### src/rtl/pipe_hazard_ctrl_if.sv
// Hazard-controller bundle: ID/EX hazard information in, pipeline enables, flushes and perf counters out.
// The pipeline side drives through master; the hazard controller attaches as slave.
interface pipe_hazard_ctrl_if #(
  parameter int REG_AW  = 4,
  parameter int NUM_SRC = 2,
  parameter int CNT_W   = 16
);
  logic                      id_valid;
  logic [REG_AW*NUM_SRC-1:0] id_src;
  logic [NUM_SRC-1:0]        id_src_used;
  logic                      id_mc_op;
  logic                      ex_memRead;
  logic [REG_AW-1:0]         ex_rd;
  logic                      pcsrc1;
  logic                      pcsrc2;
  logic                      pc_write;
  logic                      if_id_write;
  logic                      IF_ID_Flush;
  logic                      ID_EX_Flush;
  logic                      ex_hold;
  logic                      mc_busy;
  logic [CNT_W-1:0]          stall_cnt;
  logic [CNT_W-1:0]          flush_cnt;

  modport master (
    output id_valid, id_src, id_src_used, id_mc_op, ex_memRead, ex_rd, pcsrc1, pcsrc2,
    input  pc_write, if_id_write, IF_ID_Flush, ID_EX_Flush, ex_hold, mc_busy, stall_cnt, flush_cnt
  );

  modport slave (
    input  id_valid, id_src, id_src_used, id_mc_op, ex_memRead, ex_rd, pcsrc1, pcsrc2,
    output pc_write, if_id_write, IF_ID_Flush, ID_EX_Flush, ex_hold, mc_busy, stall_cnt, flush_cnt
  );
endinterface

### src/rtl/pipe_hazard_ctrl.sv
// Pipeline hazard/flush controller: control hazards, load-use stalls and multi-cycle EX holds,
// with saturating stall/flush counters for performance debug.
module pipe_hazard_ctrl #(
  parameter int REG_AW  = 4,
  parameter int NUM_SRC = 2,
  parameter int MC_LAT  = 4,
  parameter int CNT_W   = 16
) (
  input  logic            clk,
  input  logic            rst_n,
  pipe_hazard_ctrl_if.slave hz
);

  localparam int               MC_W    = $clog2(MC_LAT + 1);
  localparam logic [MC_W-1:0]  MC_INIT = MC_W'(MC_LAT - 1);
  localparam logic [MC_W-1:0]  MC_ONE  = MC_W'(1);
  localparam logic [MC_W-1:0]  MC_ZERO = {MC_W{1'b0}};
  localparam logic             MC_EN   = (MC_LAT > 1);
  localparam logic [CNT_W-1:0] CNT_MAX = {CNT_W{1'b1}};

  localparam logic [0:0] ST_RUN     = 1'b0;
  localparam logic [0:0] ST_MC_BUSY = 1'b1;

  logic [0:0]       r_state;
  logic [MC_W-1:0]  r_mc_cnt;
  logic [CNT_W-1:0] r_stall_cnt;
  logic [CNT_W-1:0] r_flush_cnt;

  logic [0:0]       w_nxt_state;
  logic [MC_W-1:0]  w_nxt_mc_cnt;
  logic             w_src_hit;
  logic             w_load_use;
  logic             w_mc_start;
  logic             w_pc_write;
  logic             w_if_id_write;
  logic             w_if_id_flush;
  logic             w_id_ex_flush;
  logic             w_ex_hold;
  logic             w_mc_busy;

  // Load-use detection: only sources the ID instruction really reads can collide with a load.
  always_comb begin
    w_src_hit = 1'b0;
    for (int k = 0; k < NUM_SRC; k++) begin
      w_src_hit = w_src_hit |
                  (hz.id_src_used[k] & (hz.id_src[k*REG_AW +: REG_AW] == hz.ex_rd));
    end
    w_load_use = hz.id_valid & hz.ex_memRead & (hz.ex_rd != {REG_AW{1'b0}}) & w_src_hit;
  end

  // A taken EX branch kills the ID instruction, so it may not launch a multi-cycle op.
  assign w_mc_start = MC_EN & hz.id_valid & hz.id_mc_op & ~w_load_use & ~hz.pcsrc2;

  // Same-cycle pipeline controls, forced inactive while reset is held.
  always_comb begin
    w_pc_write    = 1'b0;
    w_if_id_write = 1'b0;
    w_if_id_flush = 1'b0;
    w_id_ex_flush = 1'b0;
    w_ex_hold     = 1'b0;
    w_mc_busy     = 1'b0;
    if (!rst_n) begin
      w_pc_write = 1'b0;
    end else begin
      case (r_state)
        ST_RUN: begin
          if (hz.pcsrc2) begin
            w_pc_write    = 1'b1;
            w_if_id_write = 1'b1;
            w_if_id_flush = 1'b1;
            w_id_ex_flush = 1'b1;
          end else if (hz.pcsrc1) begin
            w_pc_write    = 1'b1;
            w_if_id_write = 1'b1;
            w_if_id_flush = 1'b1;
          end else if (w_load_use) begin
            w_id_ex_flush = 1'b1;
          end else begin
            w_pc_write    = 1'b1;
            w_if_id_write = 1'b1;
          end
        end
        ST_MC_BUSY: begin
          // Branch/jump requests are ignored here: EX and ID are both frozen.
          w_ex_hold = 1'b1;
          w_mc_busy = 1'b1;
        end
        default: begin
          w_pc_write = 1'b0;
        end
      endcase
    end
  end

  // Next-state logic for the RUN / MC_BUSY sequencer and its occupancy down-counter.
  always_comb begin
    w_nxt_state  = ST_RUN;
    w_nxt_mc_cnt = MC_ZERO;
    case (r_state)
      ST_RUN: begin
        if (w_mc_start) begin
          w_nxt_state  = ST_MC_BUSY;
          w_nxt_mc_cnt = MC_INIT;
        end else begin
          w_nxt_state  = ST_RUN;
          w_nxt_mc_cnt = MC_ZERO;
        end
      end
      ST_MC_BUSY: begin
        if (r_mc_cnt == MC_ONE) begin
          w_nxt_state  = ST_RUN;
          w_nxt_mc_cnt = MC_ZERO;
        end else begin
          w_nxt_state  = ST_MC_BUSY;
          w_nxt_mc_cnt = r_mc_cnt - MC_ONE;
        end
      end
      default: begin
        w_nxt_state  = ST_RUN;
        w_nxt_mc_cnt = MC_ZERO;
      end
    endcase
  end

  // Sequencer state register.
  always_ff @(posedge clk or negedge rst_n) begin
    if (!rst_n) begin
      r_state  <= ST_RUN;
      r_mc_cnt <= MC_ZERO;
    end else begin
      r_state  <= w_nxt_state;
      r_mc_cnt <= w_nxt_mc_cnt;
    end
  end

  // Saturating performance counters; they hold at all-ones rather than wrap.
  always_ff @(posedge clk or negedge rst_n) begin
    if (!rst_n) begin
      r_stall_cnt <= {CNT_W{1'b0}};
      r_flush_cnt <= {CNT_W{1'b0}};
    end else begin
      if (!w_pc_write && (r_stall_cnt != CNT_MAX)) begin
        r_stall_cnt <= r_stall_cnt + {{(CNT_W-1){1'b0}}, 1'b1};
      end else begin
        r_stall_cnt <= r_stall_cnt;
      end
      if (w_if_id_flush && (r_flush_cnt != CNT_MAX)) begin
        r_flush_cnt <= r_flush_cnt + {{(CNT_W-1){1'b0}}, 1'b1};
      end else begin
        r_flush_cnt <= r_flush_cnt;
      end
    end
  end

  assign hz.pc_write    = w_pc_write;
  assign hz.if_id_write = w_if_id_write;
  assign hz.IF_ID_Flush = w_if_id_flush;
  assign hz.ID_EX_Flush = w_id_ex_flush;
  assign hz.ex_hold     = w_ex_hold;
  assign hz.mc_busy     = w_mc_busy;
  assign hz.stall_cnt   = r_stall_cnt;
  assign hz.flush_cnt   = r_flush_cnt;

endmodule

### src/flat_wrapper.sv
// flat-port wrapper written by rule: the top's interface ports become plain ports
module pipe_hazard_ctrl_flat 
#(
  parameter int REG_AW  = 4,
  parameter int NUM_SRC = 2,
  parameter int MC_LAT  = 4,
  parameter int CNT_W   = 16
)
  (clk, rst_n, hz_id_valid, hz_id_src, hz_id_src_used, hz_id_mc_op, hz_ex_memRead, hz_ex_rd, hz_pcsrc1, hz_pcsrc2, hz_pc_write, hz_if_id_write, hz_IF_ID_Flush, hz_ID_EX_Flush, hz_ex_hold, hz_mc_busy, hz_stall_cnt, hz_flush_cnt);
  pipe_hazard_ctrl_if #(.REG_AW(REG_AW), .NUM_SRC(NUM_SRC), .CNT_W(CNT_W)) hz_i ();
  input  logic clk;
  input  logic rst_n;
  input wire logic [$bits(hz_i.id_valid)-1:0] hz_id_valid;
  input wire logic [$bits(hz_i.id_src)-1:0] hz_id_src;
  input wire logic [$bits(hz_i.id_src_used)-1:0] hz_id_src_used;
  input wire logic [$bits(hz_i.id_mc_op)-1:0] hz_id_mc_op;
  input wire logic [$bits(hz_i.ex_memRead)-1:0] hz_ex_memRead;
  input wire logic [$bits(hz_i.ex_rd)-1:0] hz_ex_rd;
  input wire logic [$bits(hz_i.pcsrc1)-1:0] hz_pcsrc1;
  input wire logic [$bits(hz_i.pcsrc2)-1:0] hz_pcsrc2;
  output wire logic [$bits(hz_i.pc_write)-1:0] hz_pc_write;
  output wire logic [$bits(hz_i.if_id_write)-1:0] hz_if_id_write;
  output wire logic [$bits(hz_i.IF_ID_Flush)-1:0] hz_IF_ID_Flush;
  output wire logic [$bits(hz_i.ID_EX_Flush)-1:0] hz_ID_EX_Flush;
  output wire logic [$bits(hz_i.ex_hold)-1:0] hz_ex_hold;
  output wire logic [$bits(hz_i.mc_busy)-1:0] hz_mc_busy;
  output wire logic [$bits(hz_i.stall_cnt)-1:0] hz_stall_cnt;
  output wire logic [$bits(hz_i.flush_cnt)-1:0] hz_flush_cnt;
  assign hz_i.id_valid = hz_id_valid;
  assign hz_i.id_src = hz_id_src;
  assign hz_i.id_src_used = hz_id_src_used;
  assign hz_i.id_mc_op = hz_id_mc_op;
  assign hz_i.ex_memRead = hz_ex_memRead;
  assign hz_i.ex_rd = hz_ex_rd;
  assign hz_i.pcsrc1 = hz_pcsrc1;
  assign hz_i.pcsrc2 = hz_pcsrc2;
  assign hz_pc_write = hz_i.pc_write;
  assign hz_if_id_write = hz_i.if_id_write;
  assign hz_IF_ID_Flush = hz_i.IF_ID_Flush;
  assign hz_ID_EX_Flush = hz_i.ID_EX_Flush;
  assign hz_ex_hold = hz_i.ex_hold;
  assign hz_mc_busy = hz_i.mc_busy;
  assign hz_stall_cnt = hz_i.stall_cnt;
  assign hz_flush_cnt = hz_i.flush_cnt;
  pipe_hazard_ctrl #(.REG_AW(REG_AW), .NUM_SRC(NUM_SRC), .MC_LAT(MC_LAT), .CNT_W(CNT_W)) u_core (.clk(clk), .rst_n(rst_n), .hz(hz_i));
endmodule
### config.mk
export PLATFORM = asap7
export DESIGN_NAME = pipe_hazard_ctrl_flat
export DESIGN_NICKNAME = d
export VERILOG_FILES = /design/src/rtl/pipe_hazard_ctrl_if.sv /design/src/rtl/pipe_hazard_ctrl.sv /design/src/flat_wrapper.sv
export SDC_FILE = /design/constraint.sdc
export NUM_CORES = 1
export LEC_CHECK = 0
export BUFFER_PORTS_ARGS = -buffer_cell BUFx4_ASAP7_75t_R
export CAP_MARGIN = 40
export CORE_ASPECT_RATIO = 1.1
export CORE_MARGIN = 3
export CORE_UTILIZATION = 41
export CORNER = BC
export DETAILED_ROUTE_END_ITERATION = 10
export GPL_ROUTABILITY_DRIVEN = 0
export PLACE_DENSITY = 0.77
export SETUP_SLACK_MARGIN = 2.0
export SLEW_MARGIN = 40
export SYNTH_ARGS = -nofsm -noshare
export SYNTH_HDL_FRONTEND = slang
export SYNTH_SLANG_ARGS = --single-unit
### constraint.sdc
# times in ps, capacitances in fF
create_clock -name clk -period 200 [get_ports clk]
set_input_delay 30 -clock clk [delete_from_list [all_inputs] [get_ports clk]]
set_output_delay 30 -clock clk [all_outputs]
set_load 0.5 [all_outputs]
* Word-level counts from Yosys, hierarchy flattened *
Index checks and enable logic that the tools add are counted.
Widths: inputs -> output; s select.

cells by class
  div/mod/pow operators = 0
  equality and inequality tests = 5
  $lt $le $gt $ge = 0
  reduce and logical (&&, ||, !) cells = 4
  multiply operators = 0
  shift-type cells = 0
  mux-type cells = 22
  add/subtract/negate cells = 3
  bitwise operators = 12

operators with widths
  operator               count
  $add 16x1->16 const B  2
  $ne 16x16->1 const B   2
  $mux 1                 18
  $and 1x1->1            8
  $eq 4x4->1             2
  $pmux 3 s2             1
  $reduce_bool 4->1      1
  $eq 3x1->1 const B     1
  $mux 3                 1
  $not 1->1              3
  $sub 3x1->3 const B    1
  $logic_and 1x1->1      2
  $mux 2                 1
  $pmux 1 s2             1
  $logic_not 1->1        1
  $or 1x1->1             1

storage, ports and cells
  ROM bits = 0
  RAM bits = 0
  memories kept = 0
  logic and storage cells = 50
  flip-flop bits (word level) = 36
  bits of input ports = 21
  bits in latches = 0
  output and inout port bits = 38

* Depth between registers and ports, before layout *
Gate-level depths: netlist (run 1).

  depth after elaboration = 11
  depth in mapped cells = 7
  mapped depth without buffers = 7

* Worst setup path before layout (run 1) *
Ideal clock, no wire load.

  path type = register to register
  start = reg u_core.r_stall_cnt[3], in the netlist u_core.hz.stall_cnt[3]
  end = reg u_core.r_stall_cnt[9], in the netlist u_core.hz.stall_cnt[9]
  path slack = -22.7 ps
  arrival time = 207.2 ps
  cell stages (with the launch flop) = 7
  data required time = 184.5 ps
  cells stage by stage = DFFASRHQNx1 > OR5x1 > OR3x1 > OR3x1 > INVx1 > AND4x2 > XNOR2x1

between the ends
  word-level cells in the longest chain between the ends = 2
  elaborated cells on any way between the ends = 3
  those cells by class = 1 x add/sub; 1 x eq/ne; 1 x reduce/logical

ends and longest elaborated chain
  item                                                   line                     RTL
  from (decl)                                            pipe_hazard_ctrl.sv:26   logic [CNT_W-1:0] r_stall_cnt;
  from (signal assigned)                                 pipe_hazard_ctrl.sv:139  r_stall_cnt <= {CNT_W{1'b0}};
  from (signal assigned)                                 pipe_hazard_ctrl.sv:143  r_stall_cnt <= r_stall_cnt + {{(CNT_W-1){1'b0}}, 1'b1};
  from (signal assigned)                                 pipe_hazard_ctrl.sv:145  r_stall_cnt <= r_stall_cnt;
  branches (longest 2 deep; another with $add 16x1->16)  n/a

Parallel ways; which one is timed is not known.
A chain may end at the register's enable or synchronous reset.

* Worst setup path in the final report (run 1) *
  start = reg u_core.r_stall_cnt[0], in the netlist u_core.hz.stall_cnt[0]
  end = reg u_core.r_stall_cnt[10], in the netlist u_core.hz.stall_cnt[10]

The elaborated chain is that of the path after synthesis.

==> metrics.cfg, run 1 <==
[die]
start_util_pct = 42.74
coreArea_sq_um = 74.58
rows = 33
fp.dieH_um = 15.25
io_pins = 59
die-area_sq_um = 219.6
die_width_um = 14.41

[yosys]
ys_top_cells_by_count = INVx1, DFFASRHQNx1, OR3x1
syn_area_sq_um = 31.87
synthDistinctLibCells = 33
post-synth-top-area-fraction_pct = 42.82
synth_area_leaders = DFFASRHQNx1, INVx1, OR3x1, XNOR2x2, XNOR2x1
yosysMostFrequentCell = INVx1
yosysSeqAreaShare_pct = 42.82
yosys_warnings = 1
ys_ff_latch = 36
avgSynthCellArea_sq_um = 0.1442
synthCells = 221
synthFlopType = DFFASRHQNx1
yosysTopAreaCell = DFFASRHQNx1
synthArstFlopShare_pct = 100.0

[setup_path]
startpoint_type = flop
crit_slowest_cell = DFFASRHQNx1
end_kind = flop
cp.arrival_ps = 235
criticalPathCategory = reg2reg
cp_cell_sequence = OR5x1 -> OR5x1 -> OR2x6 -> BUFx3 -> AND4x2 -> OAI22x1
reg2reg_from = u_core.hz.stall_cnt[0]
timing.rr.end = u_core.hz.stall_cnt[10]
crit_path_frequent_cell = OR5x1
rrSetupSlack_ps = -10
path_buf_inv = 1
cp_max_fo = 12
max_stage_delay_ps = 47
crit_required_ps = 225
ff2ff_path_depth = 6
cp_top_family = simple AND/OR/NAND/NOR gates

[run_status]
status = finished, violations left
violations = setup timing

[detailed_routing]
m3_length_um = 408
totalWireLength_um = 793
vias_per_cell = 5.799
ant_nets = 0
drc = 0
wl_m2_um = 225
wl_per_cell_um = 1.790
first_iter_violations = 48
wl_m4_um = 126
firstDrtPassIters = 4
dr_total_vias = 2569

[pwr]
p_leak_nw = 31.03
pwr_density_cell_mw_per_mm2 = 30420
total_power_mw = 1.456
ir_drop_v = 0.006712

[timing]
final-hold-violation-count = 0
finalMaxSlewViolations = 0
tns_ps = -87.87
slew_headroom_pct = 74.59
worst_pin_slew_ps = 81.30
finClkSkew_ps = 3.376
final.period_utilization_pct = 104.8
period_minus_slack_ps = 209.6
maxClockFrequency_ghz = 4.770
finalSetupViolations = 13
rsz0062_at_grt = yes
timing.final.ws_setup_ps = -9.631

[place]
io_buffer_count = 58
post_dp_cell_area_sq_um = 44.75
hpwl_um = 637.5

[finish]
syn2layout_area_growth_pct = 50.14
nFillCells = 378
layout-drive-gt1-share_pct = 48.54
stdcell_area_sq_um = 47.85
antenna-diode-count = 0
fin_nets = 397

[clocking]
cts_hold_buf = 0
clkLatencyLatePin_ps = 38
clock_path_buffers = 2
tritoncts = built
cts_sinks = 36
h-tree-depth = 2
cts.clk_slew.worst_paths_ps = 26
numCtsBuffers = 5
clockRootBuffer = BUFx2

[global_routing]
grt_usage_pct = 4.398
grt_max_degree = 38
grt_pass1_wl_mm = 1.249
grt_pass1_vias = 2516
grt_remaining_overflow = 0

[job]
maxCapViolCount = 0

[hold_path]
min_path_type = in2async

placed cells by master (no fill, tap or decap), types with 6 or more instances in the layout:
master / count
BUFx4f: 9
OAI22x1: 7
BUFx6f: 8
OAI21x1: 10
BUFx4: 46
BUFx3: 53
XNOR2x1: 8
OR4x1: 8
NOR2x1: 9
XNOR2x2: 11
BUFx2: 6
AND2x2: 6
TIEHIx1: 36
AND4x2: 9
DFFASRHQNx1: 36
INVx1: 43
OR3x1: 17
timing repair:
item                       CTS  global route
gates resized for setup     27             5
setup endpoints to repair   25            28
setup buffers               10             5
gates cloned                 0             0
pin swaps                   20            16
power by group:
group          leakage, nW  total (mW)  internal [mW]  switching [mW]
logic                 26.2       0.817          0.498           0.319
clock network        0.538       0.170         0.0765          0.0930
registers             4.27       0.469          0.392          0.0767
total                 31.0        1.46          0.967           0.489
cells by family after synthesis:
family | share of synthesized area, %
xor gates and xnor gates | 11.99
other | 0.1372
and+or+nand+nor | 25.75
buffers and inverters | 8.371
DFF | 42.82
AOI/OAI and AO/OA | 10.93
flip-flops by register name, summed over array words and instances, names as in the netlist:
register,count
u_core.hz.flush_cnt,16
u_core.hz.stall_cnt,16
u_core.r_mc_cnt,3
u_core.r_state,1
area by class of cell:
cell class	instances	area (sq um)	share of cell area [%]
tap	66	1.925	4.022
sequential	36	13.65	28.52
inverter	48	2.202	4.601
clock inverter	1	0.07290	0.1523
clock buffer	7	0.6707	1.402
tie	36	1.575	3.291
multi-input combinational	131	15.69	32.78
timing repair buffer	118	12.07	25.23
worst max path at each step:
stage	from	depth (start not counted)	endpoint	slack, ps
finish	u_core.hz.stall_cnt[0]	6	u_core.hz.stall_cnt[10]	-10
global route	u_core.hz.stall_cnt[0]	6	u_core.hz.stall_cnt[14]	-13
CTS	u_core.hz.stall_cnt[0]	6	u_core.hz.stall_cnt[14]	-9
detailed placement	hz_ex_rd[2]	7	u_core.hz.stall_cnt[1]	-24
global placement	hz_ex_rd[2]	7	u_core.hz.stall_cnt[1]	-22
floorplan	u_core.hz.stall_cnt[3]	6	u_core.hz.stall_cnt[14]	-19
stage by stage:
step / instances / hold slack (ps) / utilization [%] / setup slack, ps
after floorplan: 256 / 13.10 / - / -18.51
after global placement: 420 / 39.97 / 60.00 / -22.42
after detailed placement: 420 / 40.32 / 60.00 / -24.00
after CTS: 438 / 19.01 / 63.23 / -8.889
after global routing: 443 / 12.53 / 64.16 / -12.98
final: 443 / 17.36 / 64.16 / -9.631
per-layer routing:
| layer | global-route usage [%] | vias to the layer above | part of all wire [%] |
|---|---|---|---|
| M4 | 3.265 | 33 | 16 |
| M1 | - | 993 | - |
| M3 | 9.408 | 152 | 51 |
| M2 | 7.415 | 1391 | 28 |
| M7 | 0 | - | 0 |
| M5 | 1.338 | 0 | 4.0 |
| M6 | 0 | 0 | 0 |
No activity file was read; power rests on OpenSTA's default activity.
==> inputs of run 2 (changes only) <==
--- a/config.mk
+++ b/config.mk
@@ -13,7 +13,7 @@
 export CORNER = BC
 export DETAILED_ROUTE_END_ITERATION = 10
 export GPL_ROUTABILITY_DRIVEN = 0
-export PLACE_DENSITY = 0.77
+export PLACE_DENSITY = 0.67
 export SETUP_SLACK_MARGIN = 2.0
 export SLEW_MARGIN = 40
 export SYNTH_ARGS = -nofsm -noshare
==> run 2 against run 1 <==
- the run still ends with setup timing unresolved
- final cell count up 0.68%
- die area unchanged
- register-to-register slack got worse by 2 ps
- largest power group unchanged
==> metrics.cfg, run 2 (synthesis gave the netlist of run 1 again) <==
[die]
rows = 33
coreArea_sq_um = 74.58
die-area_sq_um = 219.6
start_util_pct = 42.74
fp.dieH_um = 15.25
io_pins = 59
die_width_um = 14.41

[job]
maxCapViolCount = 0

[timing]
finClkSkew_ps = 3.459
finalMaxSlewViolations = 0
worst_pin_slew_ps = 81.74
timing.final.ws_setup_ps = -11.96
finalSetupViolations = 13
final-hold-violation-count = 0
maxClockFrequency_ghz = 4.718
tns_ps = -103.9
final.period_utilization_pct = 106.0
slew_headroom_pct = 74.46
rsz0062_at_grt = yes
period_minus_slack_ps = 212.0

[setup_path]
startpoint = u_core.hz.stall_cnt[0]
crit_required_ps = 226
cp_max_fo = 4
crit_slowest_cell = DFFASRHQNx1
startpoint_type = flop
end_kind = flop
cp.arrival_ps = 238
cp_cell_sequence = OR5x1 -> OR5x1 -> OR2x2 -> OR3x1 -> OAI21x1 -> OA21x2
max_stage_delay_ps = 46
criticalPathCategory = reg2reg
crit_path_frequent_cell = OR5x1
reg2reg_from = u_core.hz.stall_cnt[0]

[detailed_routing]
dr_total_vias = 2531
wl_per_cell_um = 1.744
wl_m2_um = 248
totalWireLength_um = 778
ant_nets = 0
wl_m4_um = 131
first_iter_violations = 54
m3_length_um = 359
vias_per_cell = 5.675
firstDrtPassIters = 4
drc = 0

[finish]
syn2layout_area_growth_pct = 50.27
layout_commonest_cell = BUFx3
layout-drive-gt1-share_pct = 48.68
fin_nets = 400
most-common-layout-cells = BUFx3, INVx1, BUFx4
antenna-diode-count = 0
nFillCells = 421
post-route-util_pct = 64.22

[clocking]
tritoncts = built
cts_sinks = 36
h-tree-depth = 2
clkLatencyLatePin_ps = 39
clockRootBuffer = BUFx2
cts.clk_slew.worst_paths_ps = 26
numCtsBuffers = 5
cts_hold_buf = 0
clock_path_buffers = 2

[run_status]
violations = setup timing
status = finished, violations left

[pwr]
p_leak_nw = 31.10
switching_share_pct = 33.61
p_int_mw = 0.9600
pwr_density_cell_mw_per_mm2 = 30190
comb_power_share_pct = 56.7
ir_drop_v = 0.006003
switchingPower_mw = 0.4860
seqPwrFrac_pct = 32.3
power_frac_clock_pct = 11.0

[global_routing]
grt_max_degree = 38
grt_usage_pct = 4.275
grt_pass1_wl_mm = 1.211
grt_pass1_vias = 2481
grt_remaining_overflow = 0

[place]
hpwl_um = 633
io_buffer_count = 58

[hold_path]
min_path_type = in2async

run 2: cell types whose count changed in the layout (fill, tap and decap cells not counted), sizes merged:
cell	delta
BUF	+3
run 2: final cells by class:
class	instances	area, sq um	share of cell area [%]
timing repair buffer	121	12.16	25.39
sequential	36	13.65	28.49
clock inverter	1	0.08748	0.1826
clock buffer	7	0.6124	1.279
tap	66	1.925	4.018
tie	36	1.575	3.288
multi-input combinational	131	15.69	32.75
inverter	48	2.202	4.597
run 2: power groups by stage:
stage	registers [mW]	clock network [mW]	logic, mW
finish	0.468	0.159	0.819
global route	0.476	0.169	0.863
CTS	0.469	0.161	0.816
detailed placement	0.478	0	0.773
global placement	0.476	0	0.769
floorplan	0.515	0	0.375
run 2: worst paths after layout:
path / end / slack (ps) / depth (start not counted)
setup / recovery: u_core.hz.stall_cnt[14] / -12 / 6
hold / removal: u_core.hz.flush_cnt[2] / 17 / 2
setup reg to reg: u_core.hz.stall_cnt[14] / -12 / 6
hold reg to reg: u_core.hz.stall_cnt[15] / 41 / 1
max in group asynchronous: u_core.r_state / 162 / 2
min in group clk: u_core.hz.stall_cnt[14] / 25 / 4
run 2: stage by stage:
step | area, sq um | std cells | setup slack (ps) | total power [mW] | hold slack [ps]
2_1_floorplan | 33.49 | 256 | -18.51 | 0.8898 | 13.10
3_5_place_dp | 44.92 | 422 | -22.62 | 1.251 | 39.98
4_1_cts | 47.43 | 442 | -14.65 | 1.446 | 17.52
3_3_place_gp | 44.92 | 422 | -20.33 | 1.245 | 40.08
5_1_grt | 47.90 | 446 | -17.14 | 1.508 | 17.06
6_report | 47.90 | 446 | -11.96 | 1.446 | 17.18
run 2: worst max-delay path, delay by kind of cell (launching register included):
family             cells  cell delay [ps]
DFF                    1               46
AOI/OAI and AO/OA      2               25
and+or+nand+nor        4              128
run 2: layer usage:
| metal | up-vias | part of all wire (%) | global-route usage [%] |
|---|---|---|---|
| M3 | 133 | 46 | 8.423 |
| M1 | 1000 | - | - |
| M4 | 34 | 17 | 3.762 |
| M2 | 1364 | 32 | 7.382 |
| M7 | - | 0 | 0 |
| M6 | 0 | 0 | 0 |
| M5 | 0 | 4.9 | 1.448 |
run 2: what timing repair did:
| action | CTS | global route |
|---|---|---|
| setup buffers | 12 | 5 |
| pin swaps | 23 | 12 |
| gates resized for setup | 24 | 7 |
| cloned | 0 | 0 |
| setup endpoints to repair | 27 | 29 |
==> inputs of run 3 (changes only) <==
--- a/config.mk
+++ b/config.mk
@@ -13,8 +13,8 @@
 export CORNER = BC
 export DETAILED_ROUTE_END_ITERATION = 10
 export GPL_ROUTABILITY_DRIVEN = 0
-export PLACE_DENSITY = 0.67
-export SETUP_SLACK_MARGIN = 2.0
+export PLACE_DENSITY = 0.65
+export SETUP_SLACK_MARGIN = 5.0
 export SLEW_MARGIN = 40
 export SYNTH_ARGS = -nofsm -noshare
 export SYNTH_HDL_FRONTEND = slang
==> constraint.sdc (replaced) <==
# times in ps, capacitances in fF
create_clock -name clk -period 250 [get_ports clk]
set_input_delay 37.5 -clock clk [delete_from_list [all_inputs] [get_ports clk]]
set_output_delay 37.5 -clock clk [all_outputs]
set_load 0.5 [all_outputs]
==> run 3 against run 2 <==
- the run now ends clean
- power is 28% lower
- combinational power is 36% lower
- critical path depth is 1 lower
- final cell count is 12% lower
- register-to-register slack better by 23 ps
- sequential share of layout area is 3.6 points higher
- utilization is 7.2 points lower
- sequential cell count stayed put
- clock skew is 0.31 ps higher
- worst setup slack better by 23 ps
- non-clock buffer count is 52 lower
- critical endpoint is now u_core.hz.stall_cnt[0]
- largest cell class unchanged
==> metrics.cfg, run 3 (synthesis gave the netlist of run 1 again) <==
[run_status]
status = finished, final reports clean

[finish]
most-common-layout-cells = BUFx4, INVx1, DFFASRHQNx1, TIEHIx1, OR3x1
stdcell_area_sq_um = 42.50
nFillCells = 415
syn2layout_area_growth_pct = 33.35
layout_commonest_cell = BUFx4
post-route-util_pct = 56.99
layout-drive-gt1-share_pct = 38.41
fin_nets = 348
antenna-diode-count = 0
multi_input_comb_area_sq_um = 15.57
register_area_sq_um = 13.65
instances_no_fill = 394

[die]
die-area_sq_um = 219.6
start_util_pct = 42.74
die_width_um = 14.41
rows = 33
coreArea_sq_um = 74.58
io_pins = 59
fp.dieH_um = 15.25

[pwr]
ir_drop_v = 0.004514
switching_share_pct = 34.87
pwr_density_cell_mw_per_mm2 = 24640
p_leak_nw = 24.36
comb_power_share_pct = 50.2
power_frac_clock_pct = 12.0
seqPwrFrac_pct = 37.8
total_power_mw = 1.047
p_int_mw = 0.6820
switchingPower_mw = 0.3651

[setup_path]
end_kind = flop
cp_max_fo = 14
path_buf_inv = 0
crit_required_ps = 276
cp_top_family = simple AND/OR/NAND/NOR gates
cp_cell_sequence = OR5x1 -> OR5x1 -> OR2x6 -> NAND3x2 -> XNOR2x1
crit_slowest_cell = DFFASRHQNx1
ff2ff_path_depth = 5
max_stage_delay_ps = 54
crit_cells = 5
cp.arrival_ps = 265
criticalPathCategory = reg2reg
startpoint_type = flop
crit_path_frequent_cell = OR5x1

[global_routing]
grt_pass1_vias = 2217
grt_usage_pct = 3.997
grt_remaining_overflow = 0
grt_pass1_wl_mm = 1.125
grt_max_degree = 38

[timing]
worst_pin_slew_ps = 90.54
holdWs_ps = 22.34
finalSetupViolations = 0
finalMaxSlewViolations = 0
final.period_utilization_pct = 95.63
final-hold-violation-count = 0
period_minus_slack_ps = 239.1
maxClockFrequency_ghz = 4.183
timing.final.ws_setup_ps = 10.93
tns_ps = 0
finClkSkew_ps = 3.772
slew_headroom_pct = 71.71
rsz0062_at_grt = no

[detailed_routing]
wl_m2_um = 232
totalWireLength_um = 719
wl_m4_um = 128
wl_per_cell_um = 1.825
drc = 0
vias_per_cell = 5.838
m3_length_um = 326
ant_nets = 0
first_iter_violations = 71
dr_total_vias = 2300
highest_layer = M5
firstDrtPassIters = 4

[clocking]
cts_hold_buf = 0
clkLatencyLatePin_ps = 38
numCtsBuffers = 5
clockRootBuffer = BUFx2
clock_path_buffers = 2
tritoncts = built
cts.clk_slew.worst_paths_ps = 25
h-tree-depth = 2
cts_sinks = 36

[place]
placedCellCount = 385
io_buffer_count = 58
post_dp_cell_area_sq_um = 41.66
place_ws_ps = 13.16
hpwl_um = 595.9

[hold_path]
min_path_type = in2async

[job]
maxCapViolCount = 0

==> run 3: changes by cell type in the layout (fill, tap and decap cells not counted), sizes merged <==
cell / before / now
BUF: 128 / 76
==> run 3: final cells by class <==
cell class,instances,area share (%)
Tap cell,66,4.528
Inverter,48,5.043
Clock buffer,7,1.441
Timing Repair Buffer,69,16.33
Clock inverter,1,0.2058
Tie cell,36,3.705
Sequential cell,36,32.11
Multi-Input combinational cell,131,36.64
==> run 3: repair_timing <==
| item | CTS | global route |
|---|---|---|
| setup buffers | 0 | 1 |
| endpoints found under the setup margin | 0 | 3 |
| gates resized for setup | 0 | 1 |
==> run 3: worst paths after layout <==
path / start / slack [ps] / to
worst max-delay path: u_core.hz.stall_cnt[0] / 11 / u_core.hz.stall_cnt[0]
max in group asynchronous: rst_n / 203 / u_core.hz.flush_cnt[14]
worst min register to register: u_core.hz.stall_cnt[15] / 40 / u_core.hz.stall_cnt[15]
worst min-delay path: rst_n / 22 / u_core.hz.flush_cnt[6]
worst max register to register: u_core.hz.stall_cnt[0] / 11 / u_core.hz.stall_cnt[0]
min in group clk: hz_pcsrc2 / 33 / u_core.hz.stall_cnt[14]
==> run 3: metal layers <==
metal,vias to the layer above,track usage (%)
M4,32,3.798
M3,121,7.439
M2,1252,7.245
M7,-,0
M5,0,1.247
M1,895,-
M6,0,0
==> run 3: power groups by stage <==
| stage | combinational [mW] | clock (mW) | sequential [mW] |
|---|---|---|---|
| floorplan | 0.299 | 0 | 0.412 |
| global placement | 0.526 | 0 | 0.404 |
| detailed placement | 0.528 | 0 | 0.404 |
| CTS | 0.530 | 0.129 | 0.397 |
| global route | 0.557 | 0.135 | 0.403 |
| finish | 0.525 | 0.126 | 0.396 |
